--- config.mk ---
export PLATFORM = asap7
export DESIGN_NAME = pipe_stage_reg
export DESIGN_NICKNAME = d
export VERILOG_FILES = /design/src/rtl/pipe_stage_reg.sv
export SDC_FILE = /design/constraint.sdc
export NUM_CORES = 1
export LEC_CHECK = 0
export BUFFER_PORTS_ARGS = -buffer_cell BUFx2_ASAP7_75t_R
export CORE_UTILIZATION = 30
export CORNER = TC
export DETAILED_ROUTE_END_ITERATION = 10
export HOLD_SLACK_MARGIN = 15.0
export PLACE_DENSITY_LB_ADDON = 0.2
export SLEW_MARGIN = 20
export SYNTH_ARGS = -nofsm -noshare
export SYNTH_HDL_FRONTEND = slang
export SYNTH_SLANG_ARGS = --single-unit
--- constraint.sdc ---
# times in ps, capacitances in fF
create_clock -name clk -period 271 [get_ports clk]
set_input_delay 13.55 -clock clk [delete_from_list [all_inputs] [get_ports clk]]
set_output_delay 13.55 -clock clk [all_outputs]
set_load 1 [all_outputs]
--- src/rtl/pipe_stage_reg.sv ---
// -----------------------------------------------------------------------------
// pipe_stage_reg
//
// Parametrised pipeline boundary register. Carries LANES payload lanes of
// DATA_W bits plus one shared valid bit between two pipeline stages. The
// hazard unit drives en (0 = stall/hold) and flush (insert a bubble). A
// saturating monitor counts consecutive stall cycles of valid content and
// raises a sticky stall_timeout once STALL_LIMIT is reached.
//
// Optional feature macro: PIPE_STAGE_PERF_EN
//   When defined, adds flush_count and bubble_cycles performance counters.
//
// Parameters
//   DATA_W      payload width per lane
//   LANES       number of payload lanes
//   NOP_VALUE   value loaded into every lane on flush or reset
//   STALL_LIMIT consecutive stall cycles that trip stall_timeout (1..255)
//
// Ports
//   clk            in   rising-edge clock
//   rst            in   synchronous, active-low reset
//   en             in   write enable; 0 holds current contents
//   flush          in   insert a bubble (beats en=0)
//   valid_in       in   upstream stage holds a real instruction
//   d              in   packed lane payloads, lane i = d[i*DATA_W +: DATA_W]
//   q              out  registered payloads, same packing
//   valid_out      out  registered valid
//   stall_timeout  out  sticky: held stall reached STALL_LIMIT
//   stall_cnt      out  consecutive-stall count, saturates at 255
//   flush_count    out  (PIPE_STAGE_PERF_EN) saturating flush event count
//   bubble_cycles  out  (PIPE_STAGE_PERF_EN) saturating count of cycles
//                       with valid_out = 0
// -----------------------------------------------------------------------------
module pipe_stage_reg #(
    parameter int                 DATA_W      = 32,
    parameter int                 LANES       = 2,
    parameter logic [DATA_W-1:0]  NOP_VALUE   = '0,
    parameter int                 STALL_LIMIT = 15
) (
    input  logic                      clk,
    input  logic                      rst,
    input  logic                      en,
    input  logic                      flush,
    input  logic                      valid_in,
    input  logic [LANES*DATA_W-1:0]   d,
    output logic [LANES*DATA_W-1:0]   q,
    output logic                      valid_out,
    output logic                      stall_timeout,
    output logic [7:0]                stall_cnt
`ifdef PIPE_STAGE_PERF_EN
    ,
    output logic [15:0]               flush_count,
    output logic [15:0]               bubble_cycles
`endif
);

    localparam logic [7:0] LIMIT   = 8'(STALL_LIMIT);
    localparam logic [7:0] CNT_MAX = 8'hFF;

    // Decoded per-cycle action; flush outranks a stall.
    typedef enum logic [1:0] {
        ACT_LOAD   = 2'd0,
        ACT_HOLD   = 2'd1,
        ACT_BUBBLE = 2'd2
    } action_e;

    action_e act;

    logic [LANES-1:0][DATA_W-1:0] lane_q, lane_d;
    logic                         valid_q, valid_d;
    logic [7:0]                   stall_cnt_q, stall_cnt_d;
    logic                         timeout_q, timeout_d;

    always_comb begin
        act = ACT_LOAD;
        if (flush) begin
            act = ACT_BUBBLE;
        end else if (!en) begin
            act = ACT_HOLD;
        end
    end

    // All lanes share one action so a partial update can never happen.
    genvar gi;
    generate
        for (gi = 0; gi < LANES; gi++) begin : g_lane
            assign lane_d[gi] = (act == ACT_BUBBLE) ? NOP_VALUE :
                                (act == ACT_LOAD)   ? d[gi*DATA_W +: DATA_W] :
                                                      lane_q[gi];
        end
    endgenerate

    always_comb begin
        valid_d     = valid_q;
        stall_cnt_d = stall_cnt_q;
        timeout_d   = timeout_q;
        case (act)
            ACT_BUBBLE: begin
                valid_d     = 1'b0;
                stall_cnt_d = '0;
                timeout_d   = 1'b0;
            end
            ACT_HOLD: begin
                // Holding a bubble is harmless and is not counted.
                if (valid_q && (stall_cnt_q != CNT_MAX)) begin
                    stall_cnt_d = stall_cnt_q + 8'd1;
                end
                timeout_d = timeout_q | (stall_cnt_d >= LIMIT);
            end
            default: begin
                valid_d     = valid_in;
                stall_cnt_d = '0;
                timeout_d   = 1'b0;
            end
        endcase
    end

    always_ff @(posedge clk) begin
        if (!rst) begin
            lane_q      <= {LANES{NOP_VALUE}};
            valid_q     <= 1'b0;
            stall_cnt_q <= '0;
            timeout_q   <= 1'b0;
        end else begin
            lane_q      <= lane_d;
            valid_q     <= valid_d;
            stall_cnt_q <= stall_cnt_d;
            timeout_q   <= timeout_d;
        end
    end

    assign q             = lane_q;
    assign valid_out     = valid_q;
    assign stall_cnt     = stall_cnt_q;
    assign stall_timeout = timeout_q;

`ifdef PIPE_STAGE_PERF_EN
    logic [15:0] flush_cnt_q, flush_cnt_d;
    logic [15:0] bubble_q, bubble_d;

    always_comb begin
        flush_cnt_d = flush_cnt_q;
        bubble_d    = bubble_q;
        if (flush && (flush_cnt_q != 16'hFFFF)) begin
            flush_cnt_d = flush_cnt_q + 16'd1;
        end
        // Counts the cycle that is ending with an empty stage.
        if (!valid_q && (bubble_q != 16'hFFFF)) begin
            bubble_d = bubble_q + 16'd1;
        end
    end

    always_ff @(posedge clk) begin
        if (!rst) begin
            flush_cnt_q <= '0;
            bubble_q    <= '0;
        end else begin
            flush_cnt_q <= flush_cnt_d;
            bubble_q    <= bubble_d;
        end
    end

    assign flush_count   = flush_cnt_q;
    assign bubble_cycles = bubble_q;
`endif

endmodule

==> results by group, run 1 <==
Clock tree
  – Clock Path Buffers: 2
  – TritonCTS Sinks: 74
  – Clock slew at reported path FFs: 22 ps
  – CTS Buf Count: 9
  – CTS tree: done
  – Worst skew pair latency: 63 ps
  – # Post-CTS Setup Buffers: 0
  – CTS H-Tree Depth: 3
  – Root Driver: BUFx4
  – Post-CTS resize count: 0

Power
  – Switching power: 172.4 µW
  – Leakage power total: 0.06818 µW
  – Logic pwr share: 18.3%
  – Peak VDD IR: 0.002915 V
  – Pwr per Cell Area: 9489 mW/mm²
  – Share of total power in the clock network: 31.3%
  – Internal: 509.9 µW
  – Sw Share: 25.26%
  – Sequential Power Share: 50.4%

Detailed routing
  – Routed vias/inst: 5.461
  – First-pass iteration count of the detailed router: 4
  – WL/cell: 1.417 µm
  – Via count: 4,205
  – Routed WL: 1091 µm
  – DR DRC count: 0
  – Drt initial violations: 71
  – Antenna-violating nets left: 0

Layout
  – # fillers: 735
  – NumNets Final: 746
  – Ant diodes: 0
  – Design Area, Final: 71.91 µm²
  – Area Growth Syn to Fin: 65.28%
  – Share of cells above drive strength 1: 65.40%
  – Final Util: 50.49%

GRT
  – Pin count of the biggest net entering global routing: 66
  – Gr usage total: 6.579%
  – Vias in the first global route: 3,859
  – Total global routing overflow: 0
  – First-pass GRT wire length: 1659 µm

Critical path
  – Crit Path Class: register to register
  – Critical path capture point type: register
  – CP Max Fanout: 5
  – Startpoint types: register
  – Arr. time, crit path: 299 ps
  – Crit path required time: 325 ps

STA
  – Worst Max-Slew Pin Slew: 149.9 ps
  – Tmin final: 244.3 ps
  – Final Hold Fails: 0
  – Pins Over Slew Limit: 0
  – Post-route setup slack: 26.72 ps
  – RSZ-0062 raised after global routing: false
  – Period Utilization, post-route: 90.14%
  – Final TNS setup: 0 ps
  – Worst slew margin: 53.15%
  – Layout Skew: 3.401 ps
  – Final setup vio count: 0
  – Fmax: 4094 MHz

Synth
  – Synthesized instance count: 338
  – Yosys top cell area share: 49.60%
  – Syn nets: 407
  – Synth async-reset ratio: 0%
  – Top-count cell post-synth: INVx1
  – Distinct cell type count after synthesis: 21
  – Post-synth top cells: 77 x INVx1, 74 x DFFHQNx1, 67 x NAND2x1
  – Post-Syn Area: 43.51 µm²
  – Synthesized area per cell: 0.1287 µm²
  – Post-synth top area cell: DFFHQNx1
  – Seq cells post-synth: 74
  – Top cells by area, synth: DFFHQNx1 50%, OA211x2 17%, NAND2x1 13%, INVx1 7.7%, BUFx2 3.5%
  – YS warnings: 1
  – Post-synth top flop: DFFHQNx1
  – Sequential share of the synthesized area: 49.60%

Placement
  – Post-DP HPWL: 689.6 µm
  – Pre-CTS WS: 22.02 ps
  – GP Congestion: 0.5454
  – Placed Area: 55.65 µm²
  – IO buf count: 142

Floorplan
  – IO Count: 143
  – Die W: 14.04 µm
  – Core area: 142.4 µm²
  – Core Rows: 44
  – Starting density of the core: 30.55%
  – Die ar.: 197.2 µm²
  – Vert. Die Dim: 14.04 µm

Run
  – Max_cap viols: 0

Outcome
  – Status: finished clean

Worst hold path
  – Hold Crit Class: input port to register
==> worst max-delay path: stages, from the launching register on <==
cell      delay, ps
DFFHQNx1         63
OR4x1            54
OAI21x1          34
XNOR2x1          30
AND4x1           32
OA21x2           22
==> power by group through the flow <==
stage / clock network (µW) / registers (µW) / logic, µW
after floorplan: 0 / 356 / 47.4
after global placement: 0 / 357 / 79.4
after detailed placement: 0 / 357 / 79.7
after CTS: 219 / 344 / 106
after global routing: 228 / 345 / 131
final: 214 / 344 / 125
==> layout by cell type, fill, tap and decap left out <==
cell type  count
BUFx2        343
INVx5          1
OR4x1          3
OAI21x1        4
OR3x1          3
AND3x1         4
INVx3          3
AND4x1         1
BUFx4          9
XNOR2x1        1
BUFx6f         3
OR4x2          2
BUFx10         1
OA211x2       65
DFFHQNx1      74
OR5x1          1
AOI21x1        1
BUFx4f         2
BUFx3          7
INVx2          1
AND2x2         5
OA21x2         2
XNOR2x2        2
INVx1         76
NAND2x1       67
AND5x1         1
==> area by class of cell <==
class                      instances  area [µm²]  share of cell area, %
clock buffer                      13       1.429                  1.987
sequential                        74       21.58                  30.01
multi-input combinational        162       16.65                  23.15
clock inverter                     3      0.2479                 0.3447
tap                               88       2.566                  3.569
inverter                          78       3.455                  4.805
timing repair buffer             352       25.98                  36.13
==> logic make-up after synthesis <==
group / after synthesis / share of synthesized area, %
buffers and inverters: 102 / 12.13
AO/OA/AOI/OAI: 72 / 19.24
XOR/XNOR: 3 / 1.139
AND/OR/NAND/NOR: 87 / 17.90
flip-flops: 74 / 49.60
==> worst paths after layout <==
check	startpoint	endpoint	slack (ps)	cells after the start
worst max-delay path	stall_cnt[3]	stall_timeout	27	5
worst min-delay path	rst	stall_cnt[2]	23	5
worst max register to register	stall_cnt[3]	stall_timeout	27	5
worst min register to register	stall_cnt[7]	stall_cnt[7]	69	2
==> sequential cells by signal (all words and copies together), names as in the netlist <==
name / count
q: 64
stall_cnt: 8
stall_timeout: 1
valid_out: 1
==> what timing repair did <==
action | in CTS | in global routing
hold endpoints to repair | 74 | 35
hold buffers | 117 | 83
setup endpoints to repair | 0 | 0
==> per-layer routing <==
| metal | wire [µm] | global-route usage [%] | part of all wire [%] | vias to the layer above |
|---|---|---|---|---|
| M4 | 108 | 3.480 | 9.9 | 89 |
| M3 | 514 | 12.39 | 47 | 239 |
| M1 | - | - | - | 1754 |
| M5 | 73 | 3.633 | 6.7 | 0 |
| M7 | 0 | 0 | 0 | - |
| M6 | 0 | 0 | 0 | 0 |
| M2 | 395 | 12.94 | 36 | 2123 |
==> per-stage QoR <==
step | total power [µW] | hold slack, ps | cells
global placement | 436.6 | 49.30 | 554
detailed placement | 437.0 | 49.45 | 554
CTS | 669.3 | -23.36 | 687
finish | 682.3 | 22.78 | 770
floorplan | 403.4 | 32.69 | 338
global route | 704.2 | 20.47 | 770
Power figures use the tool's default switching activity.
==> run 2: changes to the inputs <==
- ABC_AREA: default -> 1
==> run 2 against run 1 <==
Wire length increased by 6.6%. Clock skew decreased by 0.23 ps. Sequential cell count unchanged.
==> results by group, run 2 <==
STA
  – Worst Max-Slew Pin Slew: 168.5 ps (+18.61 ps)
  – Final setup vio count: 0 (unchanged)
  – RSZ-0062 raised after global routing: false
  – Final Hold Fails: 0 (unchanged)
  – Tmin final: 231.2 ps (-13.06 ps)
  – Pins Over Slew Limit: 0 (unchanged)
  – Worst slew margin: 47.34% (-5.8 points)
  – Layout Skew: 3.174 ps (-0.2264 ps)
  – Period Utilization, post-route: 85.32% (-4.8 points)
  – Post-route setup slack: 39.78 ps (+13.06 ps)
  – Final TNS setup: 0 ps (unchanged)
  – Fmax: 4325 MHz (+5.6%)

Layout
  – Commonest non-fill, non-tap cell in the layout: BUFx2
  – Max FFs per register: 64 (unchanged)
  – Ant diodes: 0 (unchanged)
  – Most frequent cells in the layout: 278 x BUFx2, 76 x INVx1, 74 x DFFHQNx1
  – Design Area, Final: 68.38 µm² (-4.9%)
  – Share of cells above drive strength 1: 60.74% (-4.7 points)
  – Area Growth Syn to Fin: 51.14%
  – NumNets Final: 688 (-7.8%)

Power
  – Internal: 537.9 µW (+5.5%)
  – Switching power: 170.9 µW (-0.86%)
  – Sequential Power Share: 48.0% (-2.4 points)
  – Logic pwr share: 17.5% (-0.8 points)
  – Pwr per Cell Area: 10,370 mW/mm² (+9.2%)
  – Peak VDD IR: 0.003320 V (+14%)
  – Sw Share: 24.11% (-1.2 points)
  – Leakage power total: 0.06160 µW (-9.6%)
  – Share of total power in the clock network: 34.6% (+3.3 points)

GRT
  – GRT M3 Usage: 12.96% (+0.56 points)
  – Grt peak-use layer: M2
  – Pin count of the biggest net entering global routing: 66 (unchanged)
  – Vias in the first global route: 4,106 (+6.4%)
  – First-pass GRT wire length: 1831 µm (+10%)
  – Total global routing overflow: 0 (unchanged)
  – M2 GRT Util: 14.22% (+1.3 points)
  – Gr usage total: 6.913% (+0.33 points)
  – M4 usage: 2.639% (-0.84 points)

Floorplan
  – Die W: 14.28 µm (+1.7%)
  – Die ar.: 203.9 µm² (+3.4%)
  – Core Rows: 45 (+2.3%)
  – Starting density of the core: 30.51% (-0.038 points)
  – IO Count: 143 (unchanged)
  – Vert. Die Dim: 14.28 µm (+1.7%)
  – Core area: 148.3 µm² (+4.1%)

Critical path
  – Crit Path Class: register to register
  – Startpoint types: register
  – FF-to-FF path depth: 7 (+2)
  – CP Max Fanout: 5 (unchanged)
  – CP max stage cell: DFFHQNx1
  – Crit path required time: 322 ps (-3 ps)
  – Top cell by count, worst path: AOI21x1
  – Arr. time, crit path: 282 ps (-16 ps)
  – CP cell instances: NOR2x2, AND2x2, AOI21x1, NAND2x2, NOR2x1, AOI21x1, OA21x2
  – CP max stage delay: 68 ps (+5 ps)
  – Critical path capture point type: register

Placement
  – IO buf count: 142 (unchanged)
  – GP Congestion: 0.5377 (-1.4%)
  – Placed Area: 56.61 µm² (+1.7%)
  – Pre-CTS WS: 39.03 ps (+17.02 ps)
  – Post-DP HPWL: 744.5 µm (+8.0%)

Detailed routing
  – M4 WL: 104 µm (-3.7%)
  – Via count: 4,200 (-0.12%)
  – First-pass iteration count of the detailed router: 4 (unchanged)
  – Routed WL: 1163 µm (+6.6%)
  – DR DRC count: 0 (unchanged)
  – WL M2: 447 µm (+13%)
  – Antenna-violating nets left: 0 (unchanged)
  – Routed vias/inst: 5.882 (+7.7%)
  – M3 wire length: 527 µm (+2.5%)
  – WL/cell: 1.629 µm (+15%)
  – Drt initial violations: 61 (-14%)

Clock tree
  – Worst skew pair latency: 62 ps (about the same)
  – Clock Path Buffers: 2 (unchanged)
  – Root Driver: BUFx4
  – Clock slew at reported path FFs: 22 ps (about the same)
  – TritonCTS Sinks: 74 (unchanged)
  – CTS Buf Count: 9 (unchanged)
  – CTS tree: done
  – CTS H-Tree Depth: 3 (unchanged)

Run
  – Max_cap viols: 0 (unchanged)

Synth
  – Post-synth top area cell: DFFHQNx1
  – Top cells by area, synth: DFFHQNx1 48%, OA211x2 17%, OR3x1 12%, INVx1 7.4%, BUFx2 4.4%
  – Seq cells post-synth: 74 (unchanged)
  – Post-synth top flop: DFFHQNx1
  – Yosys top cell area share: 47.70% (-1.9 points)
  – YS warnings: 1 (unchanged)
  – Syn nets: 424 (+4.2%)
  – Synthesized area per cell: 0.1274 µm² (-0.99%)
  – Top-count cell post-synth: INVx1
  – Sequential share of the synthesized area: 47.70% (-1.9 points)
  – Post-synth top cells: 77 x INVx1, 74 x DFFHQNx1, 64 x OA211x2, 64 x OR3x1, 27 x BUFx2
  – Post-Syn Area: 45.24 µm² (+4.0%)
  – Distinct cell type count after synthesis: 22 (+4.8%)
  – Synth async-reset ratio: 0% (unchanged)
  – Synthesized instance count: 355 (+5.0%)

Outcome
  – Status: finished clean

Worst hold path
  – Hold Crit Class: input port to register
  – Hold Crit Depth: 5 (unchanged)
## run 2: worst paths after layout
check | start | end | slack [ps]
hold / removal | valid_in | valid_out | 23
setup / recovery | stall_cnt[0] | stall_cnt[3] | 40
setup reg to reg | stall_cnt[0] | stall_cnt[3] | 40
hold reg to reg | stall_timeout | stall_timeout | 74
## run 2: power by group through the flow
stage          Sequential, µW  Clock [µW]  Combinational [µW]
2_1_floorplan             353           0                57.3
3_3_place_gp              353           0                91.4
3_5_place_dp              353           0                91.4
4_1_cts                   340         250                 120
5_1_grt                   341         259                 130
6_report                  340         245                 124
## run 2: area by class of cell
| cell class | instances | area (µm²) |
|---|---|---|
| clock buffers | 14 | 1.823 |
| flip-flops and latches | 74 | 21.58 |
| repair buffers | 282 | 20.65 |
| well taps | 90 | 2.624 |
| clock inverters | 2 | 0.1750 |
| multi-input cells | 174 | 18.09 |
| inverters | 78 | 3.441 |
| fillers | 762 | 79.90 |
## run 2: logic make-up after synthesis
logic type | Yosys count | share of synthesized area, %
and+or+nand+nor | 91 | 18.59
xor gates and xnor gates | 2 | 0.7412
DFF | 74 | 47.70
AOI/OAI and AO/OA | 81 | 20.66
buffers and inverters | 107 | 12.31
## run 2: repair_timing
item                                   4_1_cts  5_1_grt
setup buffers                                0        0
gates resized for setup                      0        0
hold buffers                               117       17
endpoints found under the hold margin       69       12
## run 2: metrics by stage
step                cells  hold WS, ps  util, %  power (µW)
floorplan             355        24.21        -       410.0
global placement      564        41.01    38.18       444.8
detailed placement    564        40.84    38.18       444.8
CTS                   697       -2.060    45.28       710.2
global route          714        19.52    46.12       729.9
finish                714        23.35    46.12       708.9
## run 2: per-layer routing
| metal | vias to the layer above | part of all wire, % |
|---|---|---|
| M7 | - | 0 |
| M6 | 0 | 0 |
| M5 | 0 | 7.1 |
| M4 | 94 | 8.9 |
| M3 | 275 | 45 |
| M2 | 2129 | 38 |
| M1 | 1702 | - |
## run 2: critical path, delay by kind of cell (launching register included)
kind | cells | cell delay (ps)
AOI/OAI and AO/OA | 3 | 54
and+or+nand+nor | 4 | 97
DFF | 1 | 68
==> run 3: changes to the inputs <==
- GPL_TIMING_DRIVEN: default -> 0
- REMOVE_ABC_BUFFERS: default -> 1
==> run 3 against run 2 <==
Global-route usage shrank 0.075 points. Critical path type is now input port to register. Utilization grew 0.19 points. Largest power group unchanged. Highest routed layer unchanged. Wire length is 2.1% lower.
==> results by group, run 3 (synthesis results as in run 2) <==
Clock tree
  – Worst skew pair latency: 63 ps (about the same)
  – TritonCTS Sinks: 74 (unchanged)
  – CTS H-Tree Depth: 3 (unchanged)
  – Clock slew at reported path FFs: 25 ps (+2 ps)
  – Clock Path Buffers: 2 (unchanged)
  – Root Driver: BUFx4
  – CTS Buf Count: 9 (unchanged)
  – CTS tree: done

Critical path
  – Startpoint types: input port
  – Critical path capture point type: register
  – Arr. time, crit path: 299 ps (+16 ps)
  – CP cell instances: BUFx3, INVx3, BUFx12f, AND2x2, INVx1, AOI21x1, OA21x2
  – CP Max Fanout: 66 (+61)
  – CP max stage delay: 64 ps (-4 ps)
  – Crit path required time: 321 ps (about the same)
  – CP max stage cell: INVx3
  – Crit Path Class: input port to register

GRT
  – First-pass GRT wire length: 1816 µm (-0.82%)
  – Pin count of the biggest net entering global routing: 67 (+1.5%)
  – Gr usage total: 6.837% (-0.075 points)
  – Vias in the first global route: 4,070 (-0.88%)
  – Total global routing overflow: 0 (unchanged)

Power
  – Peak VDD IR: 0.002813 V (-15%)
  – Leakage power total: 0.06234 µW (+1.2%)
  – Pwr per Cell Area: 10,280 mW/mm² (-0.80%)
  – Post-route total power: 706.0 µW (-0.40%)

Floorplan
  – Vert. Die Dim: 14.28 µm (unchanged)
  – Core area: 148.3 µm² (unchanged)
  – Die ar.: 203.9 µm² (unchanged)
  – Starting density of the core: 30.51% (unchanged)
  – IO Count: 143 (unchanged)
  – Die W: 14.28 µm (unchanged)
  – Core Rows: 45 (unchanged)

Detailed routing
  – M4 WL: 144 µm (+38%)
  – WL/cell: 1.605 µm (-1.5%)
  – Routed vias/inst: 5.832 (-0.85%)
  – Drt initial violations: 73 (+20%)
  – WL M2: 427 µm (-4.5%)
  – M3 wire length: 495 µm (-6.1%)
  – Routed WL: 1138 µm (-2.1%)
  – First-pass iteration count of the detailed router: 6 (+2)
  – Via count: 4,135 (-1.5%)
  – DR DRC count: 0 (unchanged)
  – Antenna-violating nets left: 0 (unchanged)

Layout
  – NumNets Final: 684 (-0.58%)
  – Share of cells above drive strength 1: 60.58% (-0.16 points)
  – Commonest non-fill, non-tap cell in the layout: BUFx2
  – Area Growth Syn to Fin: 51.76%
  – Layout Cells excl Fill: 709 (-0.70%)
  – Most frequent cells in the layout: 271 x BUFx2, 76 x INVx1, 74 x DFFHQNx1
  – Max FFs per register: 64 (unchanged)
  – Final Util: 46.30% (+0.19 points)
  – # fillers: 753 (-1.2%)
  – Ant diodes: 0 (unchanged)

STA
  – Tmin final: 248.6 ps (+17.37 ps)
  – Final setup vio count: 0 (unchanged)
  – Pins Over Slew Limit: 0 (unchanged)
  – Worst Max-Slew Pin Slew: 173.2 ps (+4.662 ps)
  – Period Utilization, post-route: 91.73% (+6.4 points)
  – Worst slew margin: 45.88% (-1.5 points)
  – Fmax: 4023 MHz (-7.0%)
  – Layout Skew: 3.270 ps (+0.09554 ps)
  – Final TNS setup: 0 ps (unchanged)
  – Final Hold Fails: 0 (unchanged)
  – RSZ-0062 raised after global routing: false

Outcome
  – Status: finished clean

Placement
  – Post-DP HPWL: 752.8 µm (+1.1%)
  – IO buf count: 142 (unchanged)
  – GP Congestion: 0.5401 (+0.45%)
  – Dpl cells: 563 (-0.18%)

Run
  – Max_cap viols: 0 (unchanged)

Worst hold path
  – Hold Crit Class: input port to register
-- run 3: cell count changes in the layout (fill, tap and decap cells not counted) --
cell / delta
BUFx3: -4
NOR2x1: -1
BUFx12f: +1
NOR2x2: +1
INVx3: +3
BUFx6f: +3
INVx2: -1
INVx5: -1
BUFx16f: +1
BUFx2: -7
-- run 3: cell type report --
| type | count | area [µm²] | share of cell area [%] |
|---|---|---|---|
| inverter | 78 | 3.455 | 5.033 |
| clock buffer | 12 | 1.677 | 2.442 |
| timing repair buffer | 278 | 20.95 | 30.52 |
| clock inverter | 3 | 0.2187 | 0.3185 |
| multi-input combinational | 174 | 18.15 | 26.44 |
| tap | 90 | 2.624 | 3.822 |
| sequential | 74 | 21.58 | 31.43 |
-- run 3: worst max-delay path: cells and delay by family --
kind            cells  cell delay (ps)
compound gates      2               43
simple gates        1               31
buf+inv             4              184
-- run 3: power by group --
| group | internal (µW) | total [µW] | switching (µW) |
|---|---|---|---|
| Sequential | 336 | 340 | 4.25 |
| Combinational | 74.7 | 126 | 51.2 |
| Clock | 123 | 240 | 117 |
| Total | 533 | 706 | 173 |
-- run 3: path summary, 6_finish.rpt --
path	slack (ps)	cells past startpoint	to	from
worst max-delay path	22	7	stall_cnt[3]	en
worst min-delay path	19	4	q[19]	rst
worst max register to register	30	7	stall_cnt[3]	stall_cnt[2]
worst min register to register	73	3	stall_timeout	stall_timeout
-- run 3: what timing repair did --
action                     4_1_cts  5_1_grt
resized for setup                2        2
hold endpoints to repair        65        7
setup endpoints to repair       41        1
hold buffers                   117       14
setup buffers                    0        0
-- run 3: per-stage QoR --
stage                     worst slack, ps  hold slack, ps  instance area, µm²
final                               22.41           18.55               68.66
after floorplan                    -42.65           24.21               43.10
after global routing                13.78           17.55               68.66
after detailed placement           -100.2           41.15               57.11
after CTS                           15.12          -2.746               67.56
after global placement             -280.0           41.05               56.07
-- run 3: metal layers --
| metal | up-vias | part of all wire (%) | GRT usage [%] |
|---|---|---|---|
| M1 | 1692 | - | - |
| M2 | 2082 | 38 | 13.89 |
| M3 | 276 | 43 | 11.94 |
| M4 | 85 | 13 | 4.436 |
| M5 | 0 | 6.2 | 3.667 |
| M6 | 0 | 0 | 0 |
| M7 | - | 0 | 0 |
